===== src/rtl/wb_arbiter.sv =====
// Round-robin Wishbone arbiter: N_MASTERS masters share one slave port.
//
// Handshake: master i requests while m_cyc[i] & m_stb[i] are high and must
// hold the request (and its address/data) until it sees m_ack[i] or m_rty[i].
// A transfer completes on the rising edge where s_ack is high while BUSY.
// m_rty[grant] marks a slave timeout. Dropping the request while BUSY abandons
// the transfer without ACK or RTY.
module wb_arbiter #(
    parameter int N_MASTERS = 2,
    parameter int ADDR_W    = 12,
    parameter int DATA_W    = 128,
    parameter int TIMEOUT   = 64,
    localparam int SEL_W    = DATA_W / 8
) (
    input  logic                          clk,
    input  logic                          rst_n,
    input  logic [N_MASTERS-1:0]          m_cyc,
    input  logic [N_MASTERS-1:0]          m_stb,
    input  logic [N_MASTERS-1:0]          m_we,
    input  logic [N_MASTERS*SEL_W-1:0]    m_sel,
    input  logic [N_MASTERS*ADDR_W-1:0]   m_adr,
    input  logic [N_MASTERS*DATA_W-1:0]   m_dat_w,
    output logic [DATA_W-1:0]             m_dat_r,
    output logic [N_MASTERS-1:0]          m_ack,
    output logic [N_MASTERS-1:0]          m_rty,
    output logic                          s_cyc,
    output logic                          s_stb,
    output logic                          s_we,
    output logic [SEL_W-1:0]              s_sel,
    output logic [ADDR_W-1:0]             s_adr,
    output logic [DATA_W-1:0]             s_dat_w,
    input  logic [DATA_W-1:0]             s_dat_r,
    input  logic                          s_ack,
    output logic                          dbg_state
);

    localparam int GNT_W = (N_MASTERS > 1) ? $clog2(N_MASTERS) : 1;
    localparam int CNT_W = (TIMEOUT > 1) ? $clog2(TIMEOUT + 1) : 1;
    localparam logic [GNT_W:0] N_WIDE = (GNT_W + 1)'(N_MASTERS);

    typedef enum logic {IDLE = 1'b0, BUSY = 1'b1} state_t;

    state_t               state_q, state_d;
    logic [GNT_W-1:0]     grant_q, last_grant_q, pick;
    logic                 pick_valid;
    logic [CNT_W-1:0]     wait_q;
    logic [N_MASTERS-1:0] req;
    logic                 gnt_req;
    logic                 timeout_hit;

    assign req         = m_cyc & m_stb;
    assign gnt_req     = req[grant_q];
    assign timeout_hit = (TIMEOUT != 0) && (wait_q == CNT_W'(TIMEOUT - 1));
    assign m_dat_r     = s_dat_r;
    assign dbg_state   = (state_q == BUSY);

    // Round-robin pick: first requester after last_grant, wrapping around.
    always_comb begin
        logic [GNT_W:0] cand;
        pick_valid = 1'b0;
        pick       = '0;
        cand       = '0;
        for (int k = 1; k <= N_MASTERS; k++) begin
            cand = {1'b0, last_grant_q} + (GNT_W + 1)'(k);
            if (cand >= N_WIDE) cand = cand - N_WIDE;
            if (!pick_valid && req[cand[GNT_W-1:0]]) begin
                pick_valid = 1'b1;
                pick       = cand[GNT_W-1:0];
            end
        end
    end

    // State register.
    always_ff @(posedge clk or negedge rst_n) begin
        if (!rst_n) state_q <= IDLE;
        else        state_q <= state_d;
    end

    // Next state: grant from IDLE; leave BUSY on ack, abort or timeout.
    always_comb begin
        state_d = state_q;
        case (state_q)
            IDLE:    if (pick_valid) state_d = BUSY;
            BUSY:    if (s_ack || !gnt_req || timeout_hit) state_d = IDLE;
            default: state_d = IDLE;
        endcase
    end

    // Grant, round-robin pointer and ACK wait counter.
    always_ff @(posedge clk or negedge rst_n) begin
        if (!rst_n) begin
            grant_q      <= '0;
            last_grant_q <= GNT_W'(N_MASTERS - 1);
            wait_q       <= '0;
        end else if (state_q == IDLE) begin
            if (pick_valid) begin
                grant_q <= pick;
                wait_q  <= '0;
            end
        end else begin
            // An abort (request dropped, no ack) leaves the pointer alone.
            if (s_ack || (gnt_req && timeout_hit)) last_grant_q <= grant_q;
            if (!s_ack && (wait_q != CNT_W'(TIMEOUT))) wait_q <= wait_q + 1'b1;
        end
    end

    // Outputs: slave port mirrors the granted master only while BUSY.
    always_comb begin
        s_cyc   = 1'b0;
        s_stb   = 1'b0;
        s_we    = 1'b0;
        s_sel   = '0;
        s_adr   = '0;
        s_dat_w = '0;
        m_ack   = '0;
        m_rty   = '0;
        if (state_q == BUSY) begin
            s_cyc          = m_cyc[grant_q];
            s_stb          = m_stb[grant_q];
            s_we           = m_we[grant_q];
            s_sel          = m_sel[grant_q * SEL_W +: SEL_W];
            s_adr          = m_adr[grant_q * ADDR_W +: ADDR_W];
            s_dat_w        = m_dat_w[grant_q * DATA_W +: DATA_W];
            m_ack[grant_q] = s_ack;
            m_rty[grant_q] = !s_ack && gnt_req && timeout_hit;
        end
    end

endmodule


===== config.mk =====
export PLATFORM = ihp-sg13g2
export DESIGN_NAME = wb_arbiter
export DESIGN_NICKNAME = d
export VERILOG_FILES = /design/src/rtl/wb_arbiter.sv
export SDC_FILE = /design/constraint.sdc
export NUM_CORES = 1
export LEC_CHECK = 0
export ABC_AREA = 0
export BUFFER_PORTS_ARGS = -buffer_cell sg13g2_buf_4
export CAP_MARGIN = 20
export CORE_AREA = 18 18 238 241
export CTS_BUF_LIST = sg13g2_buf_8
export DETAILED_ROUTE_END_ITERATION = 8
export DIE_AREA = 0 0 256 259
export GPL_ROUTABILITY_DRIVEN = 0
export PLACE_DENSITY = 0.46
export RECOVER_POWER = 25
export SETUP_SLACK_MARGIN = 0.4
export SLEW_MARGIN = 25
export SYNTH_ARGS = -nofsm -noshare
export SYNTH_HDL_FRONTEND = slang
export SYNTH_SLANG_ARGS = --single-unit

===== constraint.sdc =====
create_clock -name clk -period 1.54 [get_ports clk]
set_input_delay 0.308 -clock clk [delete_from_list [all_inputs] [get_ports clk]]
set_output_delay 0.308 -clock clk [all_outputs]
set_load 0.02 [all_outputs]

===== ihp-sg13g2_excerpts/config.mk =====
# Excerpt of ihp-sg13g2/config.mk
# A value set with ?= is a default, which the design's own settings replace.
export DONT_USE_CELLS += \
sg13g2_lgcp_1 \
sg13g2_sighold \
sg13g2_slgcp_1 \
sg13g2_dfrbp_2
export IO_PLACER_V ?= Metal2
export IO_PLACER_H ?= Metal3
export MIN_ROUTING_LAYER    ?= Metal2
export MAX_ROUTING_LAYER    ?= Metal5

===== ihp-sg13g2_excerpts/tech.lef =====
# Excerpt of ihp-sg13g2/lef/sg13g2_tech.lef
LAYER Metal1
  TYPE ROUTING ;
  DIRECTION HORIZONTAL ;
  PITCH 0.42 ;
  WIDTH 0.16 ;
END Metal1
LAYER Metal2
  TYPE ROUTING ;
  DIRECTION VERTICAL ;
  PITCH 0.48 ;
  WIDTH 0.20 ;
END Metal2
LAYER Metal3
  TYPE ROUTING ;
  DIRECTION HORIZONTAL ;
  PITCH 0.42 ;
  WIDTH 0.20 ;
END Metal3
LAYER Metal4
  TYPE ROUTING ;
  DIRECTION VERTICAL ;
  PITCH 0.48 ;
  WIDTH 0.20 ;
END Metal4
LAYER Metal5
  TYPE ROUTING ;
  DIRECTION HORIZONTAL ;
  PITCH 0.42 ;
  WIDTH 0.20 ;
END Metal5
# Excerpt of ihp-sg13g2/lef/sg13g2_stdcell.lef
SITE CoreSite
  CLASS CORE ;
  SIZE 0.48 BY 3.78 ;
END CoreSite

===== ihp-sg13g2_excerpts/setRC.tcl =====
# Excerpt of ihp-sg13g2/setRC.tcl
# kohm/um and pF/um, for estimates until the routed wires are extracted.
set_layer_rc -layer Metal2 -resistance 2.53519E-03 -capacitance 1.69121E-04
set_layer_rc -layer Metal3 -resistance 1.54329E-03 -capacitance 1.82832E-04
set_layer_rc -layer Metal4 -resistance 6.31424E-04 -capacitance 1.66454E-04
set_layer_rc -layer Metal5 -resistance 6.84051E-04 -capacitance 8.57431E-05
set_wire_rc -signal -resistance 2.07259E-03 -capacitance 1.73072E-04
set_wire_rc -clock -resistance 2.48603E-03 -capacitance 1.44812E-04

===== ihp-sg13g2_excerpts/cells.lib =====
/* Parts of the Liberty data used for synthesis and timing (excerpt, values as in the source).
   Cells: for some kinds of gate, the type with the most instances after synthesis (run 1). Some
   cells of the worst setup path after synthesis (run 1) are included. Delay tables are given for
   some arcs of that path, cut to the rows and columns near its slews and loads. The other tables
   are samples, cut to their first index points. Everything else is left out. */
/* ihp-sg13g2/lib/sg13g2_stdcell_typ_1p20V_25C.lib */
library (sg13g2_stdcell_typ_1p20V_25C) {
  delay_model : table_lookup;
  capacitive_load_unit (1,pf);
  leakage_power_unit : "1pW";
  time_unit : "1ns";
  voltage_unit : "1V";
  nom_temperature : 25;
  nom_voltage : 1.2;
  operating_conditions (sg13g2_stdcell_typ_1p20V_25C) {
    process : 1;
    temperature : 25;
    voltage : 1.2;
  }
  power_lut_template (POWER_7x7ds1) {
    variable_1 : input_transition_time;
    variable_2 : total_output_net_capacitance;
  }
  lu_table_template (TIMING_DELAY_7x7ds1) {
    variable_1 : input_net_transition;
    variable_2 : total_output_net_capacitance;
  }
  cell (sg13g2_a21oi_1) {
    area : 9.072;
    cell_leakage_power : 114.477;
    pin (Y) {
      direction : "output";
      function : "!((A1*A2)+B1)";
      internal_power () {
        related_pin : "B1";
        rise_power (POWER_7x7ds1) {
          index_1 ("0.0186, 0.0966");
          index_2 ("0.001, 0.0234, 0.039");
          values ( \
            "0.00220478, 0.00264468, 0.0026041", \
            "0.00214634, 0.00240001, 0.00244723" \
          );
        }
      }
    }
    pin (A1) {
      direction : "input";
      capacitance : 0.00301392;
    }
    pin (A2) {
      direction : "input";
      capacitance : 0.00304949;
    }
    pin (B1) {
      direction : "input";
      capacitance : 0.00287829;
    }
  }
  cell (sg13g2_buf_1) {
    area : 7.2576;
    cell_leakage_power : 110.317;
    pin (X) {
      direction : "output";
      function : "A";
    }
    pin (A) {
      direction : "input";
      capacitance : 0.00226339;
    }
  }
  cell (sg13g2_buf_8) {
    area : 23.5872;
    pin (X) {
      direction : "output";
      function : "A";
      timing () {
        related_pin : "A";
        timing_sense : positive_unate;
        timing_type : combinational;
        cell_rise (TIMING_DELAY_7x7ds1) {
          index_1 ("0.0186, 0.0966");
          index_2 ("0.001, 0.1872, 0.312");
          values ( \
            "0.0558704, 0.128711, 0.172578", \
            "0.0936785, 0.167695, 0.211413" \
          );
        }
      }
    }
    pin (A) {
      direction : "input";
      capacitance : 0.00856578;
    }
  }
  cell (sg13g2_dfrbpq_1) {
    area : 48.9888;
    cell_leakage_power : 510.516;
    pin (Q) {
      direction : "output";
      function : "IQ";
      timing () {
        related_pin : "CLK";
        timing_sense : non_unate;
        timing_type : rising_edge;
        cell_rise (TIMING_DELAY_7x7ds1) {
          index_1 ("0.0186, 0.0966, 0.174");
          index_2 ("0.001, 0.0234");
          values ( \
            "0.156312, 0.221556", \
            "0.193883, 0.259702", \
            "0.219552, 0.28525" \
          );
        }
      }
    }
    pin (CLK) {
      direction : "input";
      capacitance : 0.00276968;
    }
    pin (D) {
      direction : "input";
      capacitance : 0.00141962;
    }
    pin (RESET_B) {
      direction : "input";
      capacitance : 0.00508666;
    }
    ff (IQ,IQN) {
      clear : "RESET_B'";
      clocked_on : "CLK";
      next_state : "D";
    }
  }
  cell (sg13g2_nand2_1) {
    area : 7.2576;
    cell_leakage_power : 81.2456;
    pin (Y) {
      direction : "output";
      function : "!(A*B)";
      internal_power () {
        related_pin : "B";
        rise_power (POWER_7x7ds1) {
          index_1 ("0.0186, 0.0966");
          index_2 ("0.001, 0.0234");
          values ( \
            "0.00191815, 0.00206323", \
            "0.00176814, 0.00192937" \
          );
        }
      }
    }
    pin (A) {
      direction : "input";
      capacitance : 0.00288593;
    }
    pin (B) {
      direction : "input";
      capacitance : 0.00297812;
    }
  }
  cell (sg13g2_nand2_2) {
    area : 10.8864;
    pin (Y) {
      direction : "output";
      function : "!(A*B)";
      timing () {
        related_pin : "A";
        timing_sense : negative_unate;
        timing_type : combinational;
        cell_fall (TIMING_DELAY_7x7ds1) {
          index_1 ("0.0966, 0.174, 0.3294, 0.6408");
          index_2 ("0.001, 0.0468, 0.078");
          values ( \
            "0.0486642, 0.169885, 0.237191", \
            "0.0604594, 0.205843, 0.277278", \
            "0.0763355, 0.262417, 0.345925", \
            "0.099341, 0.346731, 0.452737" \
          );
        }
      }
    }
    pin (A) {
      direction : "input";
      capacitance : 0.00559162;
    }
    pin (B) {
      direction : "input";
      capacitance : 0.00571313;
    }
  }
  cell (sg13g2_nand4_1) {
    area : 10.8864;
    pin (Y) {
      direction : "output";
      function : "!(A*B*C*D)";
      timing () {
        related_pin : "B";
        timing_sense : negative_unate;
        timing_type : combinational;
        cell_fall (TIMING_DELAY_7x7ds1) {
          index_1 ("0.0186, 0.0966, 0.174");
          index_2 ("0.001, 0.0234");
          values ( \
            "0.0712232, 0.249198", \
            "0.0971045, 0.281225", \
            "0.115536, 0.311595" \
          );
        }
      }
    }
    pin (A) {
      direction : "input";
      capacitance : 0.00287103;
    }
    pin (B) {
      direction : "input";
      capacitance : 0.00301034;
    }
    pin (C) {
      direction : "input";
      capacitance : 0.00302907;
    }
    pin (D) {
      direction : "input";
      capacitance : 0.00299934;
    }
  }
  cell (sg13g2_nor3_1) {
    area : 9.072;
    pin (Y) {
      direction : "output";
      function : "!(A+B+C)";
      timing () {
        related_pin : "B";
        timing_sense : negative_unate;
        timing_type : combinational;
        cell_rise (TIMING_DELAY_7x7ds1) {
          index_1 ("0.0186, 0.0966");
          index_2 ("0.001, 0.0234, 0.039");
          values ( \
            "0.0713288, 0.270165, 0.406929", \
            "0.0964829, 0.298894, 0.436026" \
          );
        }
      }
    }
    pin (A) {
      direction : "input";
      capacitance : 0.00301098;
    }
    pin (B) {
      direction : "input";
      capacitance : 0.00302226;
    }
    pin (C) {
      direction : "input";
      capacitance : 0.00289876;
    }
  }
  cell (sg13g2_nor4_2) {
    area : 21.7728;
    pin (Y) {
      direction : "output";
      function : "!(A+B+C+D)";
      timing () {
        related_pin : "D";
        timing_sense : negative_unate;
        timing_type : combinational;
        cell_rise (TIMING_DELAY_7x7ds1) {
          index_1 ("0.0186, 0.0966, 0.174");
          index_2 ("0.001, 0.0468");
          values ( \
            "0.0622659, 0.339914", \
            "0.0865372, 0.365531", \
            "0.10441, 0.392836" \
          );
        }
      }
    }
    pin (A) {
      direction : "input";
      capacitance : 0.00575888;
    }
    pin (B) {
      direction : "input";
      capacitance : 0.00571716;
    }
    pin (C) {
      direction : "input";
      capacitance : 0.00567206;
    }
    pin (D) {
      direction : "input";
      capacitance : 0.00553397;
    }
  }
  cell (sg13g2_o21ai_1) {
    area : 9.072;
    cell_leakage_power : 126.64;
    pin (Y) {
      direction : "output";
      function : "!((A1+A2)*B1)";
    }
    pin (A1) {
      direction : "input";
      capacitance : 0.00337155;
    }
    pin (A2) {
      direction : "input";
      capacitance : 0.0033406;
    }
    pin (B1) {
      direction : "input";
      capacitance : 0.00320963;
    }
  }
}

# Yosys cells after proc, flatten, opt, wreduce, memory -nomap -nowiden
# Index checks and enable logic that the tools add are counted.
# classes
n_mux	34
n_bitwise	4
n_reduce_logical	16
order_cmp	6
div_mod_pow	0
multipliers	1
eq_ne	3
shifts	3
add_sub_neg	5
# ops
operator	count
$shiftx 256x9->128	1
$mux 128	1
$shiftx 32x6->16	1
$mux 1	24
$shiftx 24x6->12	1
$mux 7	3
$mux 16	1
$mux 12	1
$add 7x1->7 const B	1
$eq 7x6->1 const B	1
$ne 7x7->1 const B	1
$and 2x2->2	3
$logic_and 1x1->1	6
$lt 1x2->1 const B	3
$reduce_and 2->1	3
$ge 2x2->1 const B	2
$mux 2	2
$logic_not 1->1	3
$logic_or 1x1->1	3
$mul 1x2->3 const B	1
$add 1x1->2 const B	1
$add 1x2->2 const B	1
$ne 2x1->1 const B	1
$pmux 1 s2	1
other kinds (5)	6
# totals
rom_bits	0
output_inout_bits	292
latch_bits	0
register_bits	10
ramBits	0
mem_count	0
elab_cells	76

# Longest topological paths before layout
# Gate-level depths: netlist (run 1).
# logic_depth
word_depth	11
mapped_depth	6
mapped_depth_nobuf	4

# Least setup slack after synthesis (run 1)
# Ideal clock, no wire load.
# synth_timing
path_kind	register -> output
start	reg wait_q[1]
end	out m_rty[0]
t_arrival_ns	0.940
stages_incl_launch_ff	6
t_required_ns	1.232
path_buffers	1
setup_slack_ns	0.292
cell_sequence	dfrbpq_1 buf_8 nand4_1 nor4_2 nand2_2 nor3_1
# synth_via
elab_chain_cells	4
# synth_lines
item	line_no	rtl
from (decl)	46	logic [CNT_W-1:0] wait_q;
from (signal assigned)	103	if (!s_ack && (wait_q != CNT_W'(TIMEOUT))) wait_q <= wait_q + 1'b1;
$eq 7x6->1	53	assign timeout_hit = (TIMEOUT != 0) && (wait_q == CNT_W'(TIMEOUT - 1));
$logic_and 1x1->1	125	m_rty[grant_q] = !s_ack && gnt_req && timeout_hit;
$and 2x2->2 (no source line)	n/a	
$mux 2	117	if (state_q == BUSY) begin
to (decl)	25	output logic [N_MASTERS-1:0] m_rty,
# No other way between the ends.

# Worst setup path in the final report (run 1)
# layout_timing
start	reg wait_q[2]
end	out m_rty[0]
# Same word-level chain as after synthesis.

# The excerpt's cells in the synthesized netlist (run 1)
# synth_cells_by_type
cell_type	count	area_um2
nand2_1	325	2358.7
a21oi_1	165	1496.9
buf_1	163	1183.0
dfrbpq_1	10	489.9
o21ai_1	10	90.7
nand4_1	3	32.7
nor3_1	3	27.2
buf_8	2	47.2
nor4_2	1	21.8
nand2_2	1	10.9
types not in the excerpt (14)	60	540.6
all cells	743	6299.5

# Slew, load and delay along the worst setup path after synthesis (run 1)
# Ideal clock, no wire load.
# synth_launch
path_kind	register -> output
launch_clk_at_ns	0.0000
# synth_arcs
cell_type	arc	edges	input_transition_ns	output_load_pF	arc_delay_ns	out_arrival_ns
dfrbpq_1	CLK->Q	rise->rise	0.0000	0.0087	0.1698	0.1698
buf_8	A->X	rise->rise	0.0467	0.0216	0.0776	0.2474
nand4_1	B->Y	rise->fall	0.0256	0.0112	0.1551	0.4025
nor4_2	D->Y	fall->rise	0.1598	0.0169	0.2006	0.6031
nand2_2	A->Y	rise->fall	0.2129	0.0061	0.0818	0.6848
nor3_1	B->Y	fall->rise	0.0614	0.0200	0.2555	0.9403
# synth_path_end
t_arrival_ns	0.9403
t_required_ns	1.2320
setup_slack_ns	0.2917

==> results by group, run 1 <==
Layout
  • Sequential Area: 499 µm²
  • Number of fill cells: 3008
  • Post-route cell area: 18900 µm²
  • Footprint of the multi-input gates: 6030 µm²
  • Antenna diode count: 0
  • Post-synthesis to final-layout area growth: 200%
  • Final core occ: 39.3%
  • Fraction of layout instances using a drive strength above 1: 82.6%
  • Post-route insts no fill: 1198
  • Final net count: 1649

Clock tree
  • Clock H-tree levels: 1
  • Buffers from clock root to sink, at most: 2
  • Post-CTS clock slew at the launch and capture registers of the worst setup and hold paths: 0.03 ns
  • TritonCTS Buffers: 3
  • TritonCTS clock tree: built
  • Root Buffer Master: sg13g2_buf_8
  • Post-CTS Hold Fix Bufs: 0
  • Number of clock sinks seen by CTS: 10
  • Clock network latency to the later pin of the worst-skew pair: 0.13 ns

Floorplanning
  • Standard cell core area: 48100 µm²
  • Number of ports placed on the die boundary: 741
  • Vertical die dimension: 259 µm
  • Die width: 256 µm
  • Die Outline Area: 66300 µm²
  • Initial standard-cell utilization of the core: 13.1%
  • Number of placement rows: 58
  • Tap Cells: 0

Route
  • DRC violation count after routing: 0
  • Via Count: 6202
  • Drt initial violations: 220
  • Wirelength per Cell: 34.3 µm
  • Count of TritonRoute iterations in the first routing pass: 4
  • ANT nets after route: 0
  • Routed WL: 41.1 mm
  • Drt via density: 5.18

Worst setup path
  • Worst setup path start: wait_q[2]$_DFFE_PN0P_
  • Arrival time worst endpoint: 1.07 ns
  • Largest driver fanout on the critical path: 2
  • Critical R2R Launch: wait_q[2]$_DFFE_PN0P_
  • CP Class: reg2out
  • Data required time of the worst path: 1.23 ns
  • Nature of the critical path endpoint: primary output
  • Kind of launch point of the worst setup path: flop

Min path
  • Min-Delay Startpoint: wait_q[6]$_DFFE_PN0P_
  • Worst hold path type: reg2reg

Timing
  • Max Clock Skew: 0.000556 ns
  • Hold WS: 0.338 ns
  • Number of pins exceeding their max-slew limit in the final report: 0
  • Final hold viol count: 0
  • Slew at the pin closest to its max-slew limit: 0.247 ns
  • Worst slew margin relative to its limit: 90.2%
  • Highest clock rate: 727 MHz
  • Final period demand of the worst path: 1.38 ns
  • Total of endpoints with negative setup slack in the final report: 0
  • Final sum of negative setup slack: 0 ns
  • Max-fanout violation count: 0
  • Final worst path period share: 89.3%
  • RSZ-0062 raised after global routing: true
  • Final setup margin: 0.165 ns

Yosys
  • Syn Area/Cell: 8.48 µm²
  • Cell type with the highest aggregate area in the netlist: sg13g2_nand2_1
  • Area share of and/or/nand/nor cells after synthesis: 43.1%
  • Synthesized instance count: 743
  • Main combinational cell family by area after synthesis: simple AND/OR/NAND/NOR gates
  • Register bit total from synthesis: 10
  • Most frequently used flop master after synthesis: sg13g2_dfrbpq_1
  • Net count of the mapped netlist: 1192
  • Area contributors post-synth: sg13g2_nand2_1 (37%), sg13g2_a21oi_1 (24%), sg13g2_buf_1 (19%)
  • Proportion of synthesized area in mux cells: 0%
  • Share of Yosys cell area claimed by the top area cell type: 37.4%
  • XOR/XNOR share of the synthesized area: 0%
  • Fraction of the mapped netlist area in compound gates: 25.9%
  • Register area share after synthesis: 7.78%
  • Netlist cell types: 24
  • Synthesis warning total: 1
  • Top cells by count, synth: sg13g2_nand2_1 (325), sg13g2_a21oi_1 (165), sg13g2_buf_1 (163), sg13g2_buf_2 (22)
  • Most common cell in the synthesized netlist: sg13g2_nand2_1
  • Area of the mapped netlist: 6300 µm²

Place
  • Placement Setup Slack: 0.142 ns
  • Instance area after placement: 12900 µm²
  • Placed cell count: 1148
  • PortBufs: 484
  • Estimated wirelength of the detail-placed design: 33.6 mm

Job
  • Max-cap violations: 0

Global route
  • Number of global-route vias before repair: 6417
  • Residual overflow from global routing: 0
  • Antenna violations before repair: 0
  • Wire length of the first global-routing pass: 51.4 mm
  • Pin count of the biggest net entering global routing: 9
  • Total track usage: 7.01%

Power
  • IR drop worst, VDD: 0.00347 V
  • Leakage power total: 2110 nW
  • Total power of the final layout: 6.21 mW
  • Power Dens Cells: 328 nW/µm²

Status
  • Run status: completed
==> critical path: stages (launching register included) <==
cell and delay, ns:
sg13g2_dfrbpq_2 0.18, sg13g2_nand4_1 0.15, sg13g2_buf_1 0.11, sg13g2_nor4_2 0.11, sg13g2_buf_1 0.11, sg13g2_nand2_2 0.06, sg13g2_nor3_2 0.08, sg13g2_buf_4 0.12
==> repair_timing <==
| item | CTS | global route |
|---|---|---|
| endpoints found under the hold margin | 0 | 0 |
| setup buffers | 19 | 28 |
| pin swaps | 5 | 158 |
| endpoints found under the setup margin | 165 | 170 |
| gates resized for setup | 110 | 688 |
==> placed cells by master, fill, tap and decap left out, drive strengths merged <==
master,instances
nor2b,2
nand4,3
inv,5
o21ai,10
nand3,10
nor4,2
nor2,6
a21o,2
or3,1
nor3,3
buf,642
and2,3
nand2b,3
or2,1
and4,1
a22oi,2
a21oi,165
dfrbpq,10
nand3b,1
nand2,326
==> layout make-up <==
cell class	instances	share of cell area [%]
multi-input cells	541	31.9
flip-flops and latches	10	2.64
repair buffers	639	64.9
inverters	5	0.240
clock buffers	3	0.374
==> metal layers <==
layer | part of all wire (%) | track usage, % | routed length (µm) | vias up
Metal3 | 48 | 12.6 | 19600 | 114
Metal1 | - | - | - | 3185
Metal4 | 1.7 | 0.338 | 699 | 0
Metal5 | 0 | 0 | 0 | -
Metal2 | 51 | 15.4 | 20800 | 2903
==> flip-flops by register name, indices dropped and copies added (netlist names) <==
signal / count
wait_q: 7
last_grant_q: 1
grant_q: 1
dbg_state: 1
==> logic make-up after synthesis <==
group                  Yosys count
AOI/OAI and AO/OA              179
buffers and inverters          192
DFF                             10
and+or+nand+nor                362
==> worst paths after layout <==
path	end	cells after the start	slack, ns
worst max-delay path	m_rty[0]	7	0.16
worst min-delay path	wait_q[6]$_DFFE_PN0P_	2	0.34
worst max register to register	wait_q[4]$_DFFE_PN0P_	14	0.21
worst min register to register	wait_q[6]$_DFFE_PN0P_	2	0.34
max in group asynchronous	grant_q$_DFFE_PN0P_	2	0.82
min in group asynchronous	wait_q[2]$_DFFE_PN0P_	1	0.46
==> power by group <==
part	internal (mW)	switching [mW]
logic	3.36	2.21
registers	0.410	0.0261
clock network	0.143	0.0686
No activity file was read; power rests on OpenSTA's default activity.
==> run 2, diff against run 1 <==
--- a/config.mk
+++ b/config.mk
@@ -13,7 +13,7 @@
 export DETAILED_ROUTE_END_ITERATION = 8
 export DIE_AREA = 0 0 256 259
 export GPL_ROUTABILITY_DRIVEN = 0
-export PLACE_DENSITY = 0.46
+export PLACE_DENSITY = 0.52
 export RECOVER_POWER = 25
 export SETUP_SLACK_MARGIN = 0.4
 export SLEW_MARGIN = 25
==> run 2 against run 1 <==
Sequential power about the same. First-iteration DRC count is 35% higher. Utilization decreased by 0.59 points. Die area did not move. Power fell by 2.5%. Worst setup slack improved by 0.015 ns. Cell area fell by 1.5%. Non-clock buffer count down 1. Clock skew is 0.00058 ns higher. Sequential share of layout area is essentially flat. Clock-buffer cell count did not move. Critical path depth increased by 8.
==> results by group, run 2 (synthesis gave the netlist of run 1 again) <==
Status
  • Run status: completed

Place
  • Estimated wirelength of the detail-placed design: 34.8 mm
  • Instance area after placement: 12900 µm²
  • PortBufs: 484

Global route
  • Total track usage: 7.63%
  • Pin count of the biggest net entering global routing: 9
  • Wire length of the first global-routing pass: 55.8 mm
  • Residual overflow from global routing: 0
  • Antenna violations before repair: 0
  • Number of global-route vias before repair: 6592

Floorplanning
  • Standard cell core area: 48100 µm²
  • Tap Cells: 0
  • Initial standard-cell utilization of the core: 13.1%
  • Die Outline Area: 66300 µm²
  • Die width: 256 µm
  • Vertical die dimension: 259 µm
  • Number of placement rows: 58
  • Number of ports placed on the die boundary: 741

Power
  • IR drop worst, VDD: 0.00552 V
  • Leakage power total: 2130 nW
  • Power Dens Cells: 325 nW/µm²
  • Total power of the final layout: 6.06 mW

Worst setup path
  • Nature of the critical path endpoint: flop
  • CP Class: reg2reg
  • Largest driver fanout on the critical path: 2
  • Data required time of the worst path: 1.55 ns
  • Kind of launch point of the worst setup path: flop
  • Arrival time worst endpoint: 1.37 ns

Layout
  • Post-synthesis to final-layout area growth: 196%
  • Fraction of layout instances using a drive strength above 1: 82.8%
  • Final net count: 1648
  • Most used cells in the layout excluding fill and tap cells: sg13g2_buf_4 (341), sg13g2_nand2_2 (221), sg13g2_buf_8 (187), sg13g2_a21oi_2 (159), sg13g2_nand2_1 (105)
  • Number of fill cells: 2997
  • Most common cell after layout, fill and taps aside: sg13g2_buf_4
  • Final core occ: 38.8%
  • Antenna diode count: 0
  • Post-route cell area: 18600 µm²
  • Max FFs per register: 7
  • Largest register by flop count: wait_q

Route
  • Via Count: 6296
  • Count of TritonRoute iterations in the first routing pass: 4
  • Drt initial violations: 297
  • Routed WL: 42.3 mm
  • ANT nets after route: 0
  • Wirelength per Cell: 35.3 µm
  • Drt via density: 5.26
  • DRC violation count after routing: 0

Clock tree
  • TritonCTS clock tree: built
  • Number of clock sinks seen by CTS: 10
  • Post-CTS clock slew at the launch and capture registers of the worst setup and hold paths: 0.03 ns
  • TritonCTS Buffers: 3
  • Buffers from clock root to sink, at most: 2
  • Root Buffer Master: sg13g2_buf_8
  • Clock network latency to the later pin of the worst-skew pair: 0.12 ns
  • Clock H-tree levels: 1

Timing
  • Max-fanout violation count: 0
  • Final sum of negative setup slack: 0 ns
  • Final hold viol count: 0
  • Max Clock Skew: 0.00114 ns
  • RSZ-0062 raised after global routing: true
  • Worst slew margin relative to its limit: 92.0%
  • Total of endpoints with negative setup slack in the final report: 0
  • Hold WS: 0.355 ns
  • Final period demand of the worst path: 1.36 ns
  • Final worst path period share: 88.3%
  • Number of pins exceeding their max-slew limit in the final report: 0
  • Slew at the pin closest to its max-slew limit: 0.200 ns
  • Highest clock rate: 735 MHz

Job
  • Max-cap violations: 0

Min path
  • Worst hold path type: reg2reg
==> run 2: where the power goes <==
| part | internal (mW) | total, mW | switching, mW |
|---|---|---|---|
| sequential | 0.411 | 0.437 | 0.0259 |
| clock | 0.143 | 0.212 | 0.0668 |
| combinational | 3.20 | 5.41 | 2.21 |
==> run 2: metrics by stage <==
step                setup slack [ns]  instances
global placement               0.188       1141
detailed placement             0.138       1141
CTS                            0.220       1173
global route                  0.0993       1197
finish                         0.180       1197
floorplan                      0.365        743
==> run 2: final cells by class <==
type                       instances  area [µm²]  share of cell area [%]
sequential                        10         501                    2.69
inverter                           5        45.4                   0.243
multi-input combinational        541        6050                    32.4
timing repair buffer             638       12000                    64.2
clock buffer                       3        70.8                   0.380
==> run 2: per-layer routing <==
layer,vias to the layer above,routed length [µm],track usage [%]
Metal1,3189,-,-
Metal4,2,1040,0.404
Metal5,-,3,0
Metal3,149,19100,12.4
Metal2,2956,22200,18.4
==> run 2: worst max-delay path, stage by stage, from the launching register on <==
cell             delay [ns]
sg13g2_dfrbpq_2        0.18
sg13g2_nand4_1         0.10
sg13g2_buf_2           0.11
sg13g2_buf_1           0.07
sg13g2_buf_1           0.06
sg13g2_buf_1           0.06
sg13g2_buf_1           0.06
sg13g2_buf_1           0.06
sg13g2_buf_1           0.06
sg13g2_buf_1           0.06
sg13g2_buf_1           0.07
sg13g2_buf_1           0.07
sg13g2_buf_2           0.08
sg13g2_nand3_1         0.04
sg13g2_nor2b_1         0.10
sg13g2_o21ai_1         0.05
==> run 2: path summary, 6_finish.rpt <==
check,start,end,slack (ns),depth (start not counted)
worst max register to register,wait_q[3]$_DFFE_PN0P_,wait_q[4]$_DFFE_PN0P_,0.18,15
worst max-delay path,wait_q[3]$_DFFE_PN0P_,wait_q[4]$_DFFE_PN0P_,0.18,15
max in group asynchronous,rst_n,wait_q[0]$_DFFE_PN0P_,0.84,2
worst min-delay path,wait_q[4]$_DFFE_PN0P_,wait_q[4]$_DFFE_PN0P_,0.35,2
min in group asynchronous,rst_n,last_grant_q$_DFFE_PN1P_,0.49,1
worst min register to register,wait_q[4]$_DFFE_PN0P_,wait_q[4]$_DFFE_PN0P_,0.35,2
==> run 2: timing repair <==
item,4_1_cts,5_1_grt
pin swaps,103,120
setup endpoints to repair,165,170
hold buffers,0,0
resized for setup,491,286
setup buffers,29,24
